===== config.mk =====
export PLATFORM = asap7
export DESIGN_NAME = btn_debounce
export DESIGN_NICKNAME = d
export VERILOG_FILES = /design/src/rtl/btn_debounce.sv
export SDC_FILE = /design/constraint.sdc
export NUM_CORES = 1
export LEC_CHECK = 0
export BUFFER_PORTS_ARGS = -buffer_cell BUFx4_ASAP7_75t_R
export CORE_ASPECT_RATIO = 0.6
export CORE_MARGIN = 1
export CORE_UTILIZATION = 45
export CORNER = BC
export DETAILED_ROUTE_END_ITERATION = 6
export PLACE_DENSITY = 0.72
export SKIP_CTS_REPAIR_TIMING = 1
export SYNTH_ARGS = -nofsm -noshare
export SYNTH_HDL_FRONTEND = slang
export SYNTH_SLANG_ARGS = --single-unit
export TNS_END_PERCENT = 20

===== constraint.sdc =====
# times in ps, capacitances in fF
create_clock -name clk -period 660 [get_ports clk]
set_input_delay 99 -clock clk [delete_from_list [all_inputs] [get_ports clk]]
set_output_delay 99 -clock clk [all_outputs]
set_load 1 [all_outputs]

===== src/rtl/btn_debounce.sv =====
// Four-button front end: two-flop synchroniser, per-bit debounce, one-hot press strobe with code and count.
// Define BTN_REPEAT_EN to build auto-repeat strobes while a single button stays held.
module btn_debounce #(
  parameter int DEB_CYCLES    = 500000,
  parameter int REPEAT_DELAY  = 25000000,
  parameter int REPEAT_PERIOD = 10000000
) (
  input  logic       clk,
  input  logic       rst_n,
  input  logic [3:0] btns,
  output logic [3:0] btn_level,
  output logic       press_pulse,
  output logic [1:0] press_code,
  output logic       multi_err,
  output logic [7:0] press_count
);
  localparam int               CNT_W    = $clog2(DEB_CYCLES);
  localparam logic [CNT_W-1:0] CNT_LAST = CNT_W'(DEB_CYCLES - 1);

  logic [3:0]       sync_p0, sync_p1;
  logic [3:0]       stable_p2, stable_nxt;
  logic [CNT_W-1:0] cnt_p2  [4];
  logic [CNT_W-1:0] cnt_nxt [4];
  logic [3:0]       rise_p3;
  logic             idle_p3;
  logic             accept, multi, rpt_fire;

  function automatic logic is_one_hot(input logic [3:0] v);
    return (v != 4'b0000) && ((v & (v - 4'd1)) == 4'b0000);
  endfunction

  function automatic logic [1:0] encode(input logic [3:0] v);
    case (v)
      4'b0010: return 2'd1;
      4'b0100: return 2'd2;
      4'b1000: return 2'd3;
      default: return 2'd0;
    endcase
  endfunction

  // Stage p0/p1: two-flop synchroniser for the asynchronous buttons
  always_ff @(posedge clk or negedge rst_n) begin
    if (!rst_n) begin
      sync_p0 <= '0;
      sync_p1 <= '0;
    end else begin
      sync_p0 <= btns;
      sync_p1 <= sync_p0;
    end
  end

  // Stage p2: per-bit debounce, a bounce back to the old level restarts the count
  always_comb begin
    stable_nxt = stable_p2;
    for (int i = 0; i < 4; i++) begin
      cnt_nxt[i] = '0;
      if (sync_p1[i] != stable_p2[i]) begin
        if (cnt_p2[i] == CNT_LAST) stable_nxt[i] = sync_p1[i];
        else                       cnt_nxt[i]    = cnt_p2[i] + CNT_W'(1);
      end
    end
  end

  always_ff @(posedge clk or negedge rst_n) begin
    if (!rst_n) begin
      stable_p2 <= '0;
      for (int i = 0; i < 4; i++) cnt_p2[i] <= '0;
    end else begin
      stable_p2 <= stable_nxt;
      for (int i = 0; i < 4; i++) cnt_p2[i] <= cnt_nxt[i];
    end
  end

  assign btn_level = stable_p2;

  // Stage p3: rising edges of the debounced levels, plus whether all buttons were up before
  always_ff @(posedge clk or negedge rst_n) begin
    if (!rst_n) begin
      rise_p3 <= '0;
      idle_p3 <= 1'b0;
    end else begin
      rise_p3 <= stable_nxt & ~stable_p2;
      idle_p3 <= (stable_p2 == 4'b0000);
    end
  end

  assign accept = idle_p3 && is_one_hot(rise_p3);
  assign multi  = idle_p3 && (rise_p3 != 4'b0000) && !is_one_hot(rise_p3);

`ifdef BTN_REPEAT_EN
  localparam int RPT_MAX = (REPEAT_DELAY > REPEAT_PERIOD) ? REPEAT_DELAY : REPEAT_PERIOD;
  localparam int RPT_W   = $clog2(RPT_MAX + 1);

  logic [RPT_W-1:0] rpt_cnt, rpt_limit;
  logic             rpt_active, rpt_first, stable_hold;

  assign stable_hold = (stable_nxt == stable_p2);
  assign rpt_limit   = rpt_first ? RPT_W'(REPEAT_DELAY - 1) : RPT_W'(REPEAT_PERIOD - 1);
  assign rpt_fire    = rpt_active && stable_hold && (rpt_cnt == rpt_limit);

  // Repeat timer: armed by an accepted press, killed by any change of the debounced levels
  always_ff @(posedge clk or negedge rst_n) begin
    if (!rst_n) begin
      rpt_active <= 1'b0;
      rpt_first  <= 1'b0;
      rpt_cnt    <= '0;
    end else if (!stable_hold) begin
      rpt_active <= 1'b0;
      rpt_first  <= 1'b0;
      rpt_cnt    <= '0;
    end else if (accept) begin
      rpt_active <= 1'b1;
      rpt_first  <= 1'b1;
      rpt_cnt    <= '0;
    end else if (rpt_active) begin
      if (rpt_cnt == rpt_limit) begin
        rpt_first <= 1'b0;
        rpt_cnt   <= '0;
      end else begin
        rpt_cnt <= rpt_cnt + RPT_W'(1);
      end
    end
  end
`else
  // Without auto-repeat the timing parameters are positive, so this is constant 0.
  assign rpt_fire = (REPEAT_DELAY < 0) && (REPEAT_PERIOD < 0);
`endif

  // Stage p4: registered strobes, code and count all change on the same edge
  always_ff @(posedge clk or negedge rst_n) begin
    if (!rst_n) begin
      press_pulse <= 1'b0;
      multi_err   <= 1'b0;
      press_code  <= 2'd0;
      press_count <= 8'd0;
    end else begin
      press_pulse <= accept || rpt_fire;
      multi_err   <= multi;
      if (accept) press_code <= encode(rise_p3);
      if (accept || rpt_fire) press_count <= press_count + 8'd1;
    end
  end
endmodule

===== asap7_excerpts/config.mk =====
# Some lines of asap7/config.mk
# The design's config.mk overrides what is set with ?=.
export DONT_USE_CELLS          = *x1p*_ASAP7* *xp*_ASAP7*
export DONT_USE_CELLS          += SDF* ICG*
export IO_PLACER_H             ?= M4
export IO_PLACER_V             ?= M5
export PLACE_DENSITY ?= 0.60
export MIN_ROUTING_LAYER       ?= M2
export MIN_CLK_ROUTING_LAYER   ?= M4
export MAX_ROUTING_LAYER       ?= M7

===== asap7_excerpts/tech.lef =====
# Some lines of asap7/lef/asap7_tech_1x_201209.lef
LAYER M2
  TYPE ROUTING ;
  DIRECTION HORIZONTAL ;
  WIDTH 0.018 ;
  PITCH 0.045 0.036 ;
END M2
LAYER M3
  TYPE ROUTING ;
  DIRECTION VERTICAL ;
  PITCH 0.036 ;
  WIDTH 0.018 ;
END M3
LAYER M4
  TYPE ROUTING ;
  DIRECTION HORIZONTAL ;
  PITCH 0.048 ;
  WIDTH 0.024 ;
END M4
LAYER M5
  TYPE ROUTING ;
  DIRECTION VERTICAL ;
  PITCH 0.048 ;
  WIDTH 0.024 ;
END M5
LAYER M6
  TYPE ROUTING ;
  DIRECTION HORIZONTAL ;
  PITCH 0.064 ;
  WIDTH 0.032 ;
END M6
LAYER M7
  TYPE ROUTING ;
  DIRECTION VERTICAL ;
  PITCH 0.064 ;
  WIDTH 0.032 ;
  TYPE ROUTING ;
  DIRECTION VERTICAL ;
END M7
# Some lines of asap7/lef/asap7sc7p5t_28_R_1x_220121a.lef
SITE asap7sc7p5t
  CLASS CORE ;
  SIZE 0.054 BY 0.270 ;
END asap7sc7p5t

===== asap7_excerpts/setRC.tcl =====
# Some lines of asap7/setRC.tcl
# kohm/um and fF/um, for estimates until the routed wires are extracted.
set_layer_rc -layer M2 -resistance 4.62311E-02 -capacitance 1.84542E-01
set_layer_rc -layer M3 -resistance 3.63251E-02 -capacitance 1.53955E-01
set_layer_rc -layer M4 -resistance 2.03083E-02 -capacitance 1.89434E-01
set_layer_rc -layer M5 -resistance 1.93005E-02 -capacitance 1.71593E-01
set_layer_rc -layer M6 -resistance 1.18619E-02 -capacitance 1.76146E-01
set_layer_rc -layer M7 -resistance 1.25311E-02 -capacitance 1.47030E-01
set_wire_rc -signal -resistance 3.23151E-02 -capacitance 1.73323E-01
set_wire_rc -clock -resistance 5.13971E-02 -capacitance 1.44549E-01

===== asap7_excerpts/cells.lib =====
/* Excerpt of the cell library that the flow read, with its values unchanged. Cells: for some kinds
   of gate, the type with the most total area after synthesis (run 1). It also covers part of the
   worst setup path after layout (run 1). Some of that path's arcs have their delay table, with only
   the index points near the path's slews and loads. Further tables are examples, with their first
   few index points only. All files have the units and conditions of the first. Other cells,
   attributes and tables are omitted. */
/* asap7/lib/NLDM/asap7sc7p5t_SIMPLE_RVT_FF_nldm_211120.lib.gz */
library (asap7sc7p5t_SIMPLE_RVT_FF_nldm_250407) {
  delay_model : table_lookup;
  capacitive_load_unit (1,ff);
  leakage_power_unit : "1pW";
  time_unit : "1ps";
  voltage_unit : "1V";
  nom_temperature : 0;
  nom_voltage : 0.77;
  operating_conditions (FF_0.77_0) {
    process : 1;
    temperature : 0;
    voltage : 0.77;
  }
  lu_table_template (delay_template_7x7) {
    variable_1 : input_net_transition;
    variable_2 : total_output_net_capacitance;
  }
  cell (AND2x4_ASAP7_75t_R) {
    area : 0.1458;
    pin (Y) {
      direction : output;
      function : "(A * B)";
      max_capacitance : 184.32;
      timing () {
        related_pin : "B";
        timing_sense : positive_unate;
        timing_type : combinational;
        cell_rise (delay_template_7x7) {
          index_1 ("5, 10");
          index_2 ("2.88, 5.76, 11.52");
          values ( \
            "14.0492, 16.5452, 20.8609", \
            "15.5063, 17.9984, 22.314" \
          );
        }
      }
    }
    pin (A) {
      direction : input;
      capacitance : 1.12829;
    }
    pin (B) {
      direction : input;
      capacitance : 1.0873;
    }
  }
  cell (AND3x1_ASAP7_75t_R) {
    area : 0.08748;
    cell_leakage_power : 64.4823;
    leakage_power () {
      value : 64.4823;
    }
    pin (Y) {
      direction : output;
      function : "(A * B * C)";
      max_capacitance : 46.08;
    }
    pin (A) {
      direction : input;
      capacitance : 0.653322;
    }
    pin (B) {
      direction : input;
      capacitance : 0.612447;
    }
    pin (C) {
      direction : input;
      capacitance : 0.645417;
    }
  }
  cell (NAND2x1_ASAP7_75t_R) {
    area : 0.08748;
    cell_leakage_power : 73.0228;
    leakage_power () {
      value : 73.0228;
    }
    pin (Y) {
      direction : output;
      function : "(!A) + (!B)";
      max_capacitance : 46.08;
    }
    pin (A) {
      direction : input;
      capacitance : 1.07898;
    }
    pin (B) {
      direction : input;
      capacitance : 1.08055;
    }
  }
  cell (OR3x1_ASAP7_75t_R) {
    area : 0.08748;
    cell_leakage_power : 72.8067;
    leakage_power () {
      value : 72.8067;
    }
    pin (Y) {
      direction : output;
      function : "(A) + (B) + (C)";
      max_capacitance : 46.08;
    }
    pin (A) {
      direction : input;
      capacitance : 0.653695;
    }
    pin (B) {
      direction : input;
      capacitance : 0.613187;
    }
    pin (C) {
      direction : input;
      capacitance : 0.646268;
    }
  }
  cell (OR5x1_ASAP7_75t_R) {
    area : 0.11664;
    pin (Y) {
      direction : output;
      function : "(A) + (B) + (C) + (D) + (E)";
      max_capacitance : 46.08;
      timing () {
        related_pin : "D";
        timing_sense : positive_unate;
        timing_type : combinational;
        cell_fall (delay_template_7x7) {
          index_1 ("20, 40");
          index_2 ("2.88, 5.76, 11.52");
          values ( \
            "41.9195, 50.4247, 65.15", \
            "44.7668, 53.2798, 68.0244" \
          );
        }
      }
    }
    pin (A) {
      direction : input;
      capacitance : 0.56734;
    }
    pin (B) {
      direction : input;
      capacitance : 0.522478;
    }
    pin (C) {
      direction : input;
      capacitance : 0.520474;
    }
    pin (D) {
      direction : input;
      capacitance : 0.52088;
    }
    pin (E) {
      direction : input;
      capacitance : 0.561649;
    }
  }
  cell (XOR2x2_ASAP7_75t_R) {
    area : 0.16038;
    pin (Y) {
      direction : output;
      function : "(A * !B) + (!A * B)";
      max_capacitance : 92.16;
      timing () {
        related_pin : "B";
        timing_sense : non_unate;
        timing_type : combinational;
        cell_rise (delay_template_7x7) {
          index_1 ("10, 20, 40");
          index_2 ("1.44, 2.88");
          values ( \
            "25.3921, 28.0178", \
            "28.3523, 30.9757", \
            "32.7811, 35.3928" \
          );
        }
      }
    }
    pin (A) {
      direction : input;
      capacitance : 0.995826;
    }
    pin (B) {
      direction : input;
      capacitance : 1.08174;
    }
  }
}
/* asap7/lib/NLDM/asap7sc7p5t_SEQ_RVT_FF_nldm_220123.lib */
library (asap7sc7p5t_SEQ_RVT_FF_nldm_220123) {
  lu_table_template (delay_template_7x7) {
    variable_1 : input_net_transition;
    variable_2 : total_output_net_capacitance;
  }
  power_lut_template (passive_power_template_7x1) {
    variable_1 : input_transition_time;
  }
  cell (DFFASRHQNx1_ASAP7_75t_R) {
    area : 0.37908;
    leakage_power () {
      value : 190.671;
    }
    pin (QN) {
      direction : output;
      function : "IQN";
      max_capacitance : 46.08;
      timing () {
        related_pin : "CLK";
        timing_sense : non_unate;
        timing_type : rising_edge;
        cell_fall (delay_template_7x7) {
          index_1 ("10, 20, 40, 80");
          index_2 ("2.88, 5.76, 11.52");
          values ( \
            "48.2945, 57.9249, 73.4601", \
            "51.0991, 60.73, 76.2625", \
            "55.2367, 64.8754, 80.4174", \
            "60.7485, 70.3828, 85.9414" \
          );
        }
      }
    }
    pin (CLK) {
      direction : input;
      capacitance : 0.503152;
      internal_power () {
        when : "(!D * !RESETN * !SETN * !QN)";
        rise_power (passive_power_template_7x1) {
          index_1 ("5, 10");
          values ( \
            "0.3345, 0.32966" \
          );
        }
      }
    }
    pin (D) {
      direction : input;
      capacitance : 0.623429;
    }
    pin (RESETN) {
      direction : input;
      capacitance : 0.802909;
    }
    pin (SETN) {
      direction : input;
      capacitance : 1.16446;
    }
    ff (IQN,IQNN) {
      clear : "!SETN";
      clocked_on : "CLK";
      next_state : "!D";
      preset : "!RESETN";
    }
  }
}

* Cells and area after synthesis (run 1), for the excerpt's cell types
** Cells by type
- DFFASRHQNx1 :: number 105, total area 39.803 µm²
- AND3x1 :: number 63, total area 5.511 µm²
- NAND2x1 :: number 54, total area 4.724 µm²
- OR3x1 :: number 38, total area 3.324 µm²
- XOR2x2 :: number 18, total area 2.887 µm²
- OR5x1 :: number 8, total area 0.933 µm²
- AND2x4 :: number 2, total area 0.292 µm²
- other types (27) :: number 176, total area 15.907 µm²
- total :: number 464, total area 73.381 µm²

* Worst setup path after layout (run 1), arc by arc
Loads are pin plus wire capacitance. Wire resistance can move a delay away from a plain table lookup.
** Launch
- Kind :: register -> register
- Clock arrival at the launching flip-flop :: 48.2 ps
** Arc by arc
- DFFASRHQNx1 :: timing arc CLK->QN, edges rise->fall, wire delay to the input 0.0 ps, input slew 21.6 ps, fanout 5, output load 4.20 fF, cell delay 55.7 ps
- OR5x1 :: timing arc E->Y, edges fall->fall, wire delay to the input 0.3 ps, input slew 34.8 ps, fanout 7, output load 5.84 fF, cell delay 52.3 ps
- OR5x1 :: timing arc D->Y, edges fall->fall, wire delay to the input 0.6 ps, input slew 38.3 ps, fanout 8, output load 7.51 fF, cell delay 56.8 ps
- OR4x2 :: timing arc D->Y, edges fall->fall, wire delay to the input 1.5 ps, input slew 47.9 ps, fanout 2, output load 1.78 fF, cell delay 38.0 ps
- XOR2x2 :: timing arc B->Y, edges fall->rise, wire delay to the input 0.1 ps, input slew 13.1 ps, fanout 1, output load 1.20 fF, cell delay 25.9 ps
- AND2x4 :: timing arc B->Y, edges rise->rise, wire delay to the input 0.1 ps, input slew 8.4 ps, fanout 1, output load 0.74 fF, cell delay 13.2 ps
** End of the path
- Arrival :: 292.8 ps
- Required time :: 697.7 ps
- Setup slack :: 405.0 ps

==> results.md, run 1 <==
- Routed vias/inst: 6.89
- Top Usage Layer GRT: M2
- Synthesis warning total: 1
- HP Class: reg2reg
- Starting Density: 0.460
- WL M2: 480 um
- Top area cells in the synthesized netlist: DFFASRHQNx1, AND3x1, NAND2x1, OR3x1, XOR2x2
- Worst vdd ir: 1.30 mV
- Mapped cell area: 73.4 sq um
- Final Cycle Share: 0.386
- Largest fanout on the critical path: 8
- Antenna-violating nets left: 0
- Vias in the first global route: 4117
- Setup Crit Path Kind: reg2reg
- Tot GR Track Use: 0.0646
- Drt pass-1 iters: 4
- Total grt overflow: 0
- Top-area cell type share of the netlist area: 0.542
- Core area: 160 sq um
- R2R Setup Slk: 405 ps
- Post-synth top cells: DFFASRHQNx1, AND3x1, NAND2x1, INVx1, OR3x1
- Synth unique cells: 34
- Worst-Skew Late Latency: 50 ps
- P_leak: 37.1 nW
- WP data required: 698 ps
- Skew final: 3.79 ps
- Worst setup EP type: flop
- Final Max Slew Viols: 0
- Wire per inst: 1.69 um
- Filler instances: 828
- Register bit total from synthesis: 105
- Die Span Y: 11.9 um
- Relative slew margins: 0.279
- I/O pin count: 22
- Finished Cell Area: 82.9 sq um
- Cells after Synth: 464
- CTS max path bufs: 2
- Setup TNS: 0 ps
- RSZ-0062 raised after global routing: false
- Clock-pin slew on the worst setup and hold paths: 22 ps
- Area growth syn-to-layout: 12.9%
- Tightest Pin Transition: 231 ps
- Sequential fraction of the synthesis area: 0.542
- Rows: 36
- TritonCTS Buffers: 9
- Async SR Flop Fraction: 1.00
- Dominant cell type by area after synthesis: DFFASRHQNx1
- Initial DRC Count: 101
- Worst Path Arrival: 293 ps
- Hold Fails Final Rpt: 0
- Most numerous cell in the Yosys netlist: DFFASRHQNx1
- FF-to-FF path depth: 5
- Worst Hold Launch: sync_p0[3]
- R2r endpoint: cnt_p2[14]
- First-pass GRT wire length: 1900 um
- Clk sink count: 105
- Critical R2R Launch: cnt_p2[0]
- IO buf count: 21
- Sequential cell area: 39.8 sq um
- M4 wire length: 85 um
- Placed cell area: 81.1 sq um
- Nets: 593
- Worst hold path cell count: 1
- Hpwl dp: 779 um
- CTS tree: built
- Setup Viol. Count Final: 0
- Critical path startpoint category: flop
- Root Buffer: BUFx4
- Horiz. Die Dim: 18.5 um
- Area of the multi-input gates: 30.6 sq um
- Fmax: 3920 MHz
- M2 Resource Use GR: 0.159
- Residual DRC: 0
- Wire length on M3: 539 um
- Pwr dens: 3640 nW/um^2
- Tmin final: 255 ps
- Avg Inst Size Synth: 0.158 sq um
- ANT cells: 0
- M4 Use GR: 0.0194
- Hold EP: sync_p1[3]
- DR vias: 4577
- H-tree Lvls: 3
- Gpl congestion: 0.563
- Max Cap Viol: 0
- Layout cell share with drive strength beyond 1: 0.208
- Die Footprint: 220 sq um
- Dominant synthesized flop cell: DFFASRHQNx1
- Outcome: completed
- Overall routed net length: 1120 um
- Routing usage on M3: 0.125
- Largest net degree at the start of global routing: 106
layout by cell type, fill, tap and decap left out, types with 3 or more instances in the layout:
master | netlist | routed
XNOR2x2 | 9 | 9
AO21x1 | 5 | 5
XOR2x2 | 18 | 18
OR5x1 | 8 | 8
INVx1 | 44 | 44
OR4x1 | 13 | 13
OR2x2 | 19 | 19
NOR2x1 | 4 | 4
OA21x2 | 4 | 4
OR3x4 | 3 | 3
BUFx4 | 0 | 30
NAND2x1 | 54 | 54
OR3x1 | 38 | 38
OAI21x1 | 16 | 16
NOR3x1 | 3 | 3
DFFASRHQNx1 | 105 | 105
AND3x1 | 63 | 63
OA211x2 | 5 | 5
AND4x1 | 5 | 5
AND2x2 | 19 | 19
TIEHIx1 | 1 | 105
worst max-delay path by stage:
| stage | from | to | slack (ps) | cells past startpoint |
|---|---|---|---|---|
| final | cnt_p2[0] | cnt_p2[14] | 405 | 5 |
| after global routing | cnt_p2[0] | cnt_p2[14] | 401 | 5 |
| after CTS | cnt_p2[0] | cnt_p2[14] | 405 | 5 |
| after detailed placement | cnt_p2[0] | cnt_p2[14] | 408 | 5 |
| after global placement | cnt_p2[0] | cnt_p2[14] | 410 | 5 |
| after floorplan | cnt_p2[0] | cnt_p2[14] | 420 | 7 |
layout make-up:
| type | instances | area share |
|---|---|---|
| multi-input cells | 301 | 0.369 |
| inverters | 44 | 0.0232 |
| clock inverters | 3 | 0.00334 |
| well taps | 72 | 0.0253 |
| clock buffers | 13 | 0.0178 |
| flip-flops and latches | 105 | 0.480 |
| repair buffers | 21 | 0.0259 |
| tie cells | 105 | 0.0554 |
per-stage QoR:
step	power (mW)	setup slack, ps	util	hold slack [ps]	cells
final	0.302	405	0.519	31.7	664
after global routing	0.311	401	0.519	32.4	664
after CTS	0.304	405	0.519	31.5	664
after detailed placement	0.171	408	0.508	31.4	648
after global placement	0.170	410	0.508	31.4	648
after floorplan	0.164	420	-	30.8	568
logic make-up (layout without fill, tap and decap cells):
group	count (synthesis)	in the layout	synth area share
flip-flops	105	105	0.542
other	1	105	0.000596
AND/OR/NAND/NOR	239	239	0.302
XOR/XNOR	28	28	0.0614
AO/OA/AOI/OAI	33	33	0.0517
buffers and inverters	57	81	0.0405
adder cells (fa/ha/maj)	1	1	0.00179
power by group:
part | leakage (nW) | switching, mW | internal [mW] | total, mW
registers | 10.7 | 0.00381 | 0.141 | 0.144
logic | 25.1 | 0.0153 | 0.00651 | 0.0218
clock network | 1.36 | 0.0784 | 0.0570 | 0.135
critical path, cell delays in order, from the launching register on:
cell and delay, ps:
DFFASRHQNx1 56, OR5x1 52, OR5x1 57, OR4x2 38
XOR2x2 26, AND2x4 13
per-layer routing:
layer / vias up / part of all wire
M4: 20 / 0.076
M3: 232 / 0.48
M6: 0 / 0
M7: - / 0
M1: 1701 / -
M5: 0 / 0.013
M2: 2624 / 0.43
flip-flops by register name (all words and copies together), names as in the netlist:
signal       count
press_pulse      1
press_count      8
multi_err        1
rise_p3          4
sync_p1          4
btn_level        4
sync_p0          4
press_code       2
cnt_p2          76
idle_p3          1
No activity file was read; power rests on OpenSTA's default activity.
==> inputs of run 2 (changes only) <==
--- a/config.mk
+++ b/config.mk
@@ -11,7 +11,7 @@
 export CORE_UTILIZATION = 45
 export CORNER = BC
 export DETAILED_ROUTE_END_ITERATION = 6
-export PLACE_DENSITY = 0.72
+export PLACE_DENSITY = 0.75
 export SKIP_CTS_REPAIR_TIMING = 1
 export SYNTH_ARGS = -nofsm -noshare
 export SYNTH_HDL_FRONTEND = slang
==> constraint.sdc (replaced) <==
# times in ps, capacitances in fF
create_clock -name clk -period 230 [get_ports clk]
set_input_delay 34.5 -clock clk [delete_from_list [all_inputs] [get_ports clk]]
set_output_delay 34.5 -clock clk [all_outputs]
set_load 1 [all_outputs]
==> results.md, run 2 (same netlist as run 1, synthesis figures left out) <==
- Antenna-violating nets left: 0
- CP Capture Point: cnt_p2[34]
- Power, Total: 0.851 mW
- Worst vdd ir: 4.57 mV
- Inst Count DP: 677
- Initial DRC Count: 118
- Worst-Skew Late Latency: 50 ps
- Starting Density: 0.460
- Relative slew margins: 0.778
- First-pass GRT wire length: 1980 um
- R2r endpoint: cnt_p2[34]
- Tmin final: 221 ps
- M4 wire length: 83 um
- Root Buffer: BUFx4
- Vias in the first global route: 4248
- Worst Setup Slack, final: 8.79 ps
- Skew final: 4.86 ps
- Max FFs per register: 76
- CTS max path bufs: 2
- Cell repeated most along the worst path: OR4x1
- Tot GR Track Use: 0.0680
- I/O pin count: 22
- Final Max Slew Viols: 0
- Routed vias/inst: 6.74
- TritonCTS Buffers: 9
- R2R Setup Slk: 9 ps
- Drt pass-1 iters: 4
- Hold Fails Final Rpt: 0
- Total grt overflow: 0
- Pwr dens: 9900 nW/um^2
- P_leak: 41.1 nW
- Largest registers: cnt_p2: 76 flops, press_count: 8 flops
- Die Footprint: 220 sq um
- Fmax: 4520 MHz
- Nets: 631
- Clk sink count: 105
- Finished Cell Area: 85.9 sq um
- Critical R2R Launch: cnt_p2[22]
- Setup Viol. Count Final: 0
- Slowest cell delay on critical path: 49 ps
- Overall routed net length: 1180 um
- Critical path startpoint category: flop
- Hpwl dp: 860 um
- Worst setup EP type: flop
- Final Cycle Share: 0.962
- Wire per inst: 1.68 um
- Gpl congestion: 0.573
- CTS tree: built
- Horiz. Die Dim: 18.5 um
- DR vias: 4728
- Top Layer Used: M5
- Outcome: completed
- ANT cells: 0
- Most flop-heavy register: cnt_p2
- IO buf count: 21
- Largest net degree at the start of global routing: 39
- H-tree Lvls: 3
- FF-to-FF path depth: 5
- CP Cell Sequence: OR5x1, OR4x1, OR4x1, XOR2x2, AND2x2
- Core area: 160 sq um
- Wire length on M3: 568 um
- Residual DRC: 0
- Non-filler cells, final: 702
- Tightest Pin Transition: 71.0 ps
- RSZ-0062 raised after global routing: false
- Max Cap Viol: 0
- Pre-CTS setup slack: 12.8 ps
- Crit path from: cnt_p2[22]
- CP max-delay cell: DFFASRHQNx1
- WP data required: 266 ps
- Area growth syn-to-layout: 17.1%
- WL M2: 514 um
- Layout cell share with drive strength beyond 1: 0.256
- Most frequent cells in the layout: DFFASRHQNx1, TIEHIx1, AND3x1
- Setup Crit Path Kind: reg2reg
- Rows: 36
- Clock-pin slew on the worst setup and hold paths: 22 ps
- Largest fanout on the critical path: 6
- HP Class: in2async
- Placed cell area: 83.7 sq um
- Worst Path Arrival: 257 ps
- Die Span Y: 11.9 um
- WHS: 6.74 ps
==> run 2: cell count changes in the layout (fill, tap and decap cells not counted) <==
cell,change
BUFx12,-1
BUFx2,+9
BUFx3,+28
BUFx6f,+1
INVx4,+3
INVx5,-2
==> run 2: worst min path at each step <==
stage                     slack (ps)       start  cells past startpoint              to
final                              7       rst_n                      2  press_count[7]
after global routing               5       rst_n                      2      cnt_p2[16]
after CTS                        -16     btns[0]                      1      sync_p0[0]
after detailed placement          31  sync_p0[0]                      1      sync_p1[0]
after global placement            31  sync_p0[0]                      1      sync_p1[0]
after floorplan                   18       rst_n                      0    btn_level[0]
==> run 2: routing by layer <==
| metal | vias up | GRT usage |
|---|---|---|
| M7 | - | 0 |
| M6 | 0 | 0 |
| M5 | 0 | 0.0119 |
| M4 | 15 | 0.0209 |
| M3 | 207 | 0.131 |
| M2 | 2729 | 0.170 |
| M1 | 1777 | - |
==> run 2: critical path, delay by kind of cell (launching register included) <==
kind             cells  cell delay, ps
AND/OR/NAND/NOR      4             132
flip-flops           1              49
XOR/XNOR             1              27
==> run 2: area by class of cell <==
type                       count  area (sq um)
fill                         799          73.6
inverter                      44          1.92
tie                          105          4.59
tap                           72          2.10
clock buffer                  12          1.24
sequential                   105          39.8
multi-input combinational    301          30.6
timing repair buffer          59          5.39
clock inverter                 4         0.335
==> run 2: stage by stage <==
| stage | utilization | setup TNS (ps) |
|---|---|---|
| 6_report | 0.539 | 0 |
| 5_1_grt | 0.539 | 0 |
| 4_1_cts | 0.535 | 0 |
| 3_5_place_dp | 0.525 | 0 |
| 3_3_place_gp | 0.525 | 0 |
| 2_1_floorplan | - | -10.9 |
==> run 2: where the power goes <==
group          switching [mW]  internal [mW]
clock                   0.226          0.135
combinational          0.0516         0.0295
sequential            0.00587          0.403
==> inputs of run 3 (changes only) <==
--- a/config.mk
+++ b/config.mk
@@ -10,8 +10,9 @@
 export CORE_MARGIN = 1
 export CORE_UTILIZATION = 45
 export CORNER = BC
+export CTS_BUF_LIST = BUFx4_ASAP7_75t_R
 export DETAILED_ROUTE_END_ITERATION = 6
-export PLACE_DENSITY = 0.75
+export PLACE_DENSITY = 0.7
 export SKIP_CTS_REPAIR_TIMING = 1
 export SYNTH_ARGS = -nofsm -noshare
 export SYNTH_HDL_FRONTEND = slang
==> results.md, run 3 (same netlist as run 1, synthesis figures left out) <==
- Starting Density: 0.460
- I/O pin count: 22
- Most frequent cells in the layout: DFFASRHQNx1, TIEHIx1, AND3x1
- RSZ-0062 raised after global routing: false
- Max FFs per register: 76
- M4 Use GR: 0.0225
- Final Cycle Share: 0.938
- Wire per inst: 1.65 um
- Pre-CTS setup slack: 17.2 ps
- Area growth syn-to-layout: 16.5%
- Worst Setup Slack, final: 14.2 ps
- Largest net degree at the start of global routing: 43
- Outcome: completed
- HP Class: in2async
- Routing usage on M3: 0.121
- Clk sink count: 105
- Worst-Skew Late Latency: 50 ps
- Clk network pwr share: 0.401
- Seq pwr share: 0.502
- Critical R2R Launch: cnt_p2[21]
- Hold Fails Final Rpt: 0
- H-tree Lvls: 3
- Worst vdd ir: 3.24 mV
- DR vias: 4721
- Tot GR Track Use: 0.0669
- Routed vias/inst: 6.75
- WP data required: 267 ps
- Tightest Pin Transition: 88.2 ps
- Relative slew margins: 0.724
- Overall routed net length: 1150 um
- Sw frac: 0.334
- Comb power frac: 0.097
- Clock-pin slew on the worst setup and hold paths: 22 ps
- Worst Path Arrival: 253 ps
- Skew final: 4.00 ps
- P_leak: 40.6 nW
- Setup Crit Path Kind: reg2reg
- R2R Setup Slk: 14 ps
- Vias in the first global route: 4186
- M2 Resource Use GR: 0.171
- Setup Viol. Count Final: 0
- Max Cap Viol: 0
- Filler instances: 813
- First-pass GRT wire length: 1910 um
- Worst setup EP type: flop
- Switching power: 0.272 mW
- Setup TNS: 0 ps
- Most flop-heavy register: cnt_p2
- Antenna-violating nets left: 0
- Total grt overflow: 0
- Core area: 160 sq um
- Layout cell share with drive strength beyond 1: 0.252
- Die Span Y: 11.9 um
- Area of the multi-input gates: 30.6 sq um
- Largest registers: cnt_p2: 76 flops, press_count: 8 flops
- ANT cells: 0
- Sequential cell area: 39.8 sq um
- Drt pass-1 iters: 3
- Residual DRC: 0
- Root Buffer: BUFx4
- CTS tree: built
- IO buf count: 21
- Final Max Slew Viols: 0
- Horiz. Die Dim: 18.5 um
- R2r endpoint: cnt_p2[34]
- Top Usage Layer GRT: M2
- Rows: 36
- TritonCTS Buffers: 9
- FF-to-FF path depth: 5
- Critical path startpoint category: flop
- Int Power: 0.544 mW
- Hpwl dp: 849 um
- CTS max path bufs: 2
- Tmin final: 216 ps
- Largest fanout on the critical path: 4
- WHS: 2.02 ps
- Initial DRC Count: 149
- Gpl congestion: 0.577
- Die Footprint: 220 sq um
- Nets: 629
- Pwr dens: 9550 nW/um^2
- Fmax: 4630 MHz
==> run 3: stage by stage <==
| stage | std cells | power (mW) | utilization | area [sq um] |
|---|---|---|---|---|
| finish | 699 | 0.816 | 0.536 | 85.5 |
| global route | 699 | 0.847 | 0.536 | 85.5 |
| CTS | 690 | 0.819 | 0.532 | 84.8 |
| detailed placement | 675 | 0.499 | 0.523 | 83.5 |
| global placement | 675 | 0.498 | 0.523 | 83.5 |
| floorplan | 568 | 0.471 | - | 77.9 |
==> run 3: worst max-delay path by stage <==
stage | start | cells after the start | endpoint
3_5_place_dp | cnt_p2[2] | 6 | cnt_p2[18]
6_report | cnt_p2[21] | 5 | cnt_p2[34]
4_1_cts | cnt_p2[2] | 6 | cnt_p2[18]
2_1_floorplan | cnt_p2[1] | 7 | cnt_p2[14]
3_3_place_gp | cnt_p2[2] | 6 | cnt_p2[18]
5_1_grt | cnt_p2[9] | 6 | cnt_p2[18]
==> run 3: power by group through the flow <==
stage / registers [mW] / logic, mW / clock network (mW)
2_1_floorplan: 0.426 / 0.0443 / 0
3_3_place_gp: 0.423 / 0.0749 / 0
3_5_place_dp: 0.423 / 0.0755 / 0
4_1_cts: 0.410 / 0.0757 / 0.334
5_1_grt: 0.410 / 0.0838 / 0.353
6_report: 0.410 / 0.0791 / 0.328
==> run 3: area by class of cell <==
cell class | count | area share
tie cells | 105 | 0.0537
clock buffers | 10 | 0.0119
inverters | 44 | 0.0225
clock inverters | 5 | 0.00358
flip-flops and latches | 105 | 0.466
multi-input cells | 301 | 0.358
repair buffers | 57 | 0.0604
well taps | 72 | 0.0246
==> run 3: worst max-delay path, stage by stage (launching register included) <==
cell and delay [ps]:
DFFASRHQNx1 51, OR5x1 39, OR4x1 35, OR4x1 36, XOR2x2 27, AND2x2 14
==> run 3: routing by layer <==
metal | routed length, um | vias to the layer above
M2 | 502 | 2696
M6 | 0 | 0
M3 | 534 | 235
M4 | 96 | 17
M1 | - | 1773
M7 | 0 | -
M5 | 19 | 0
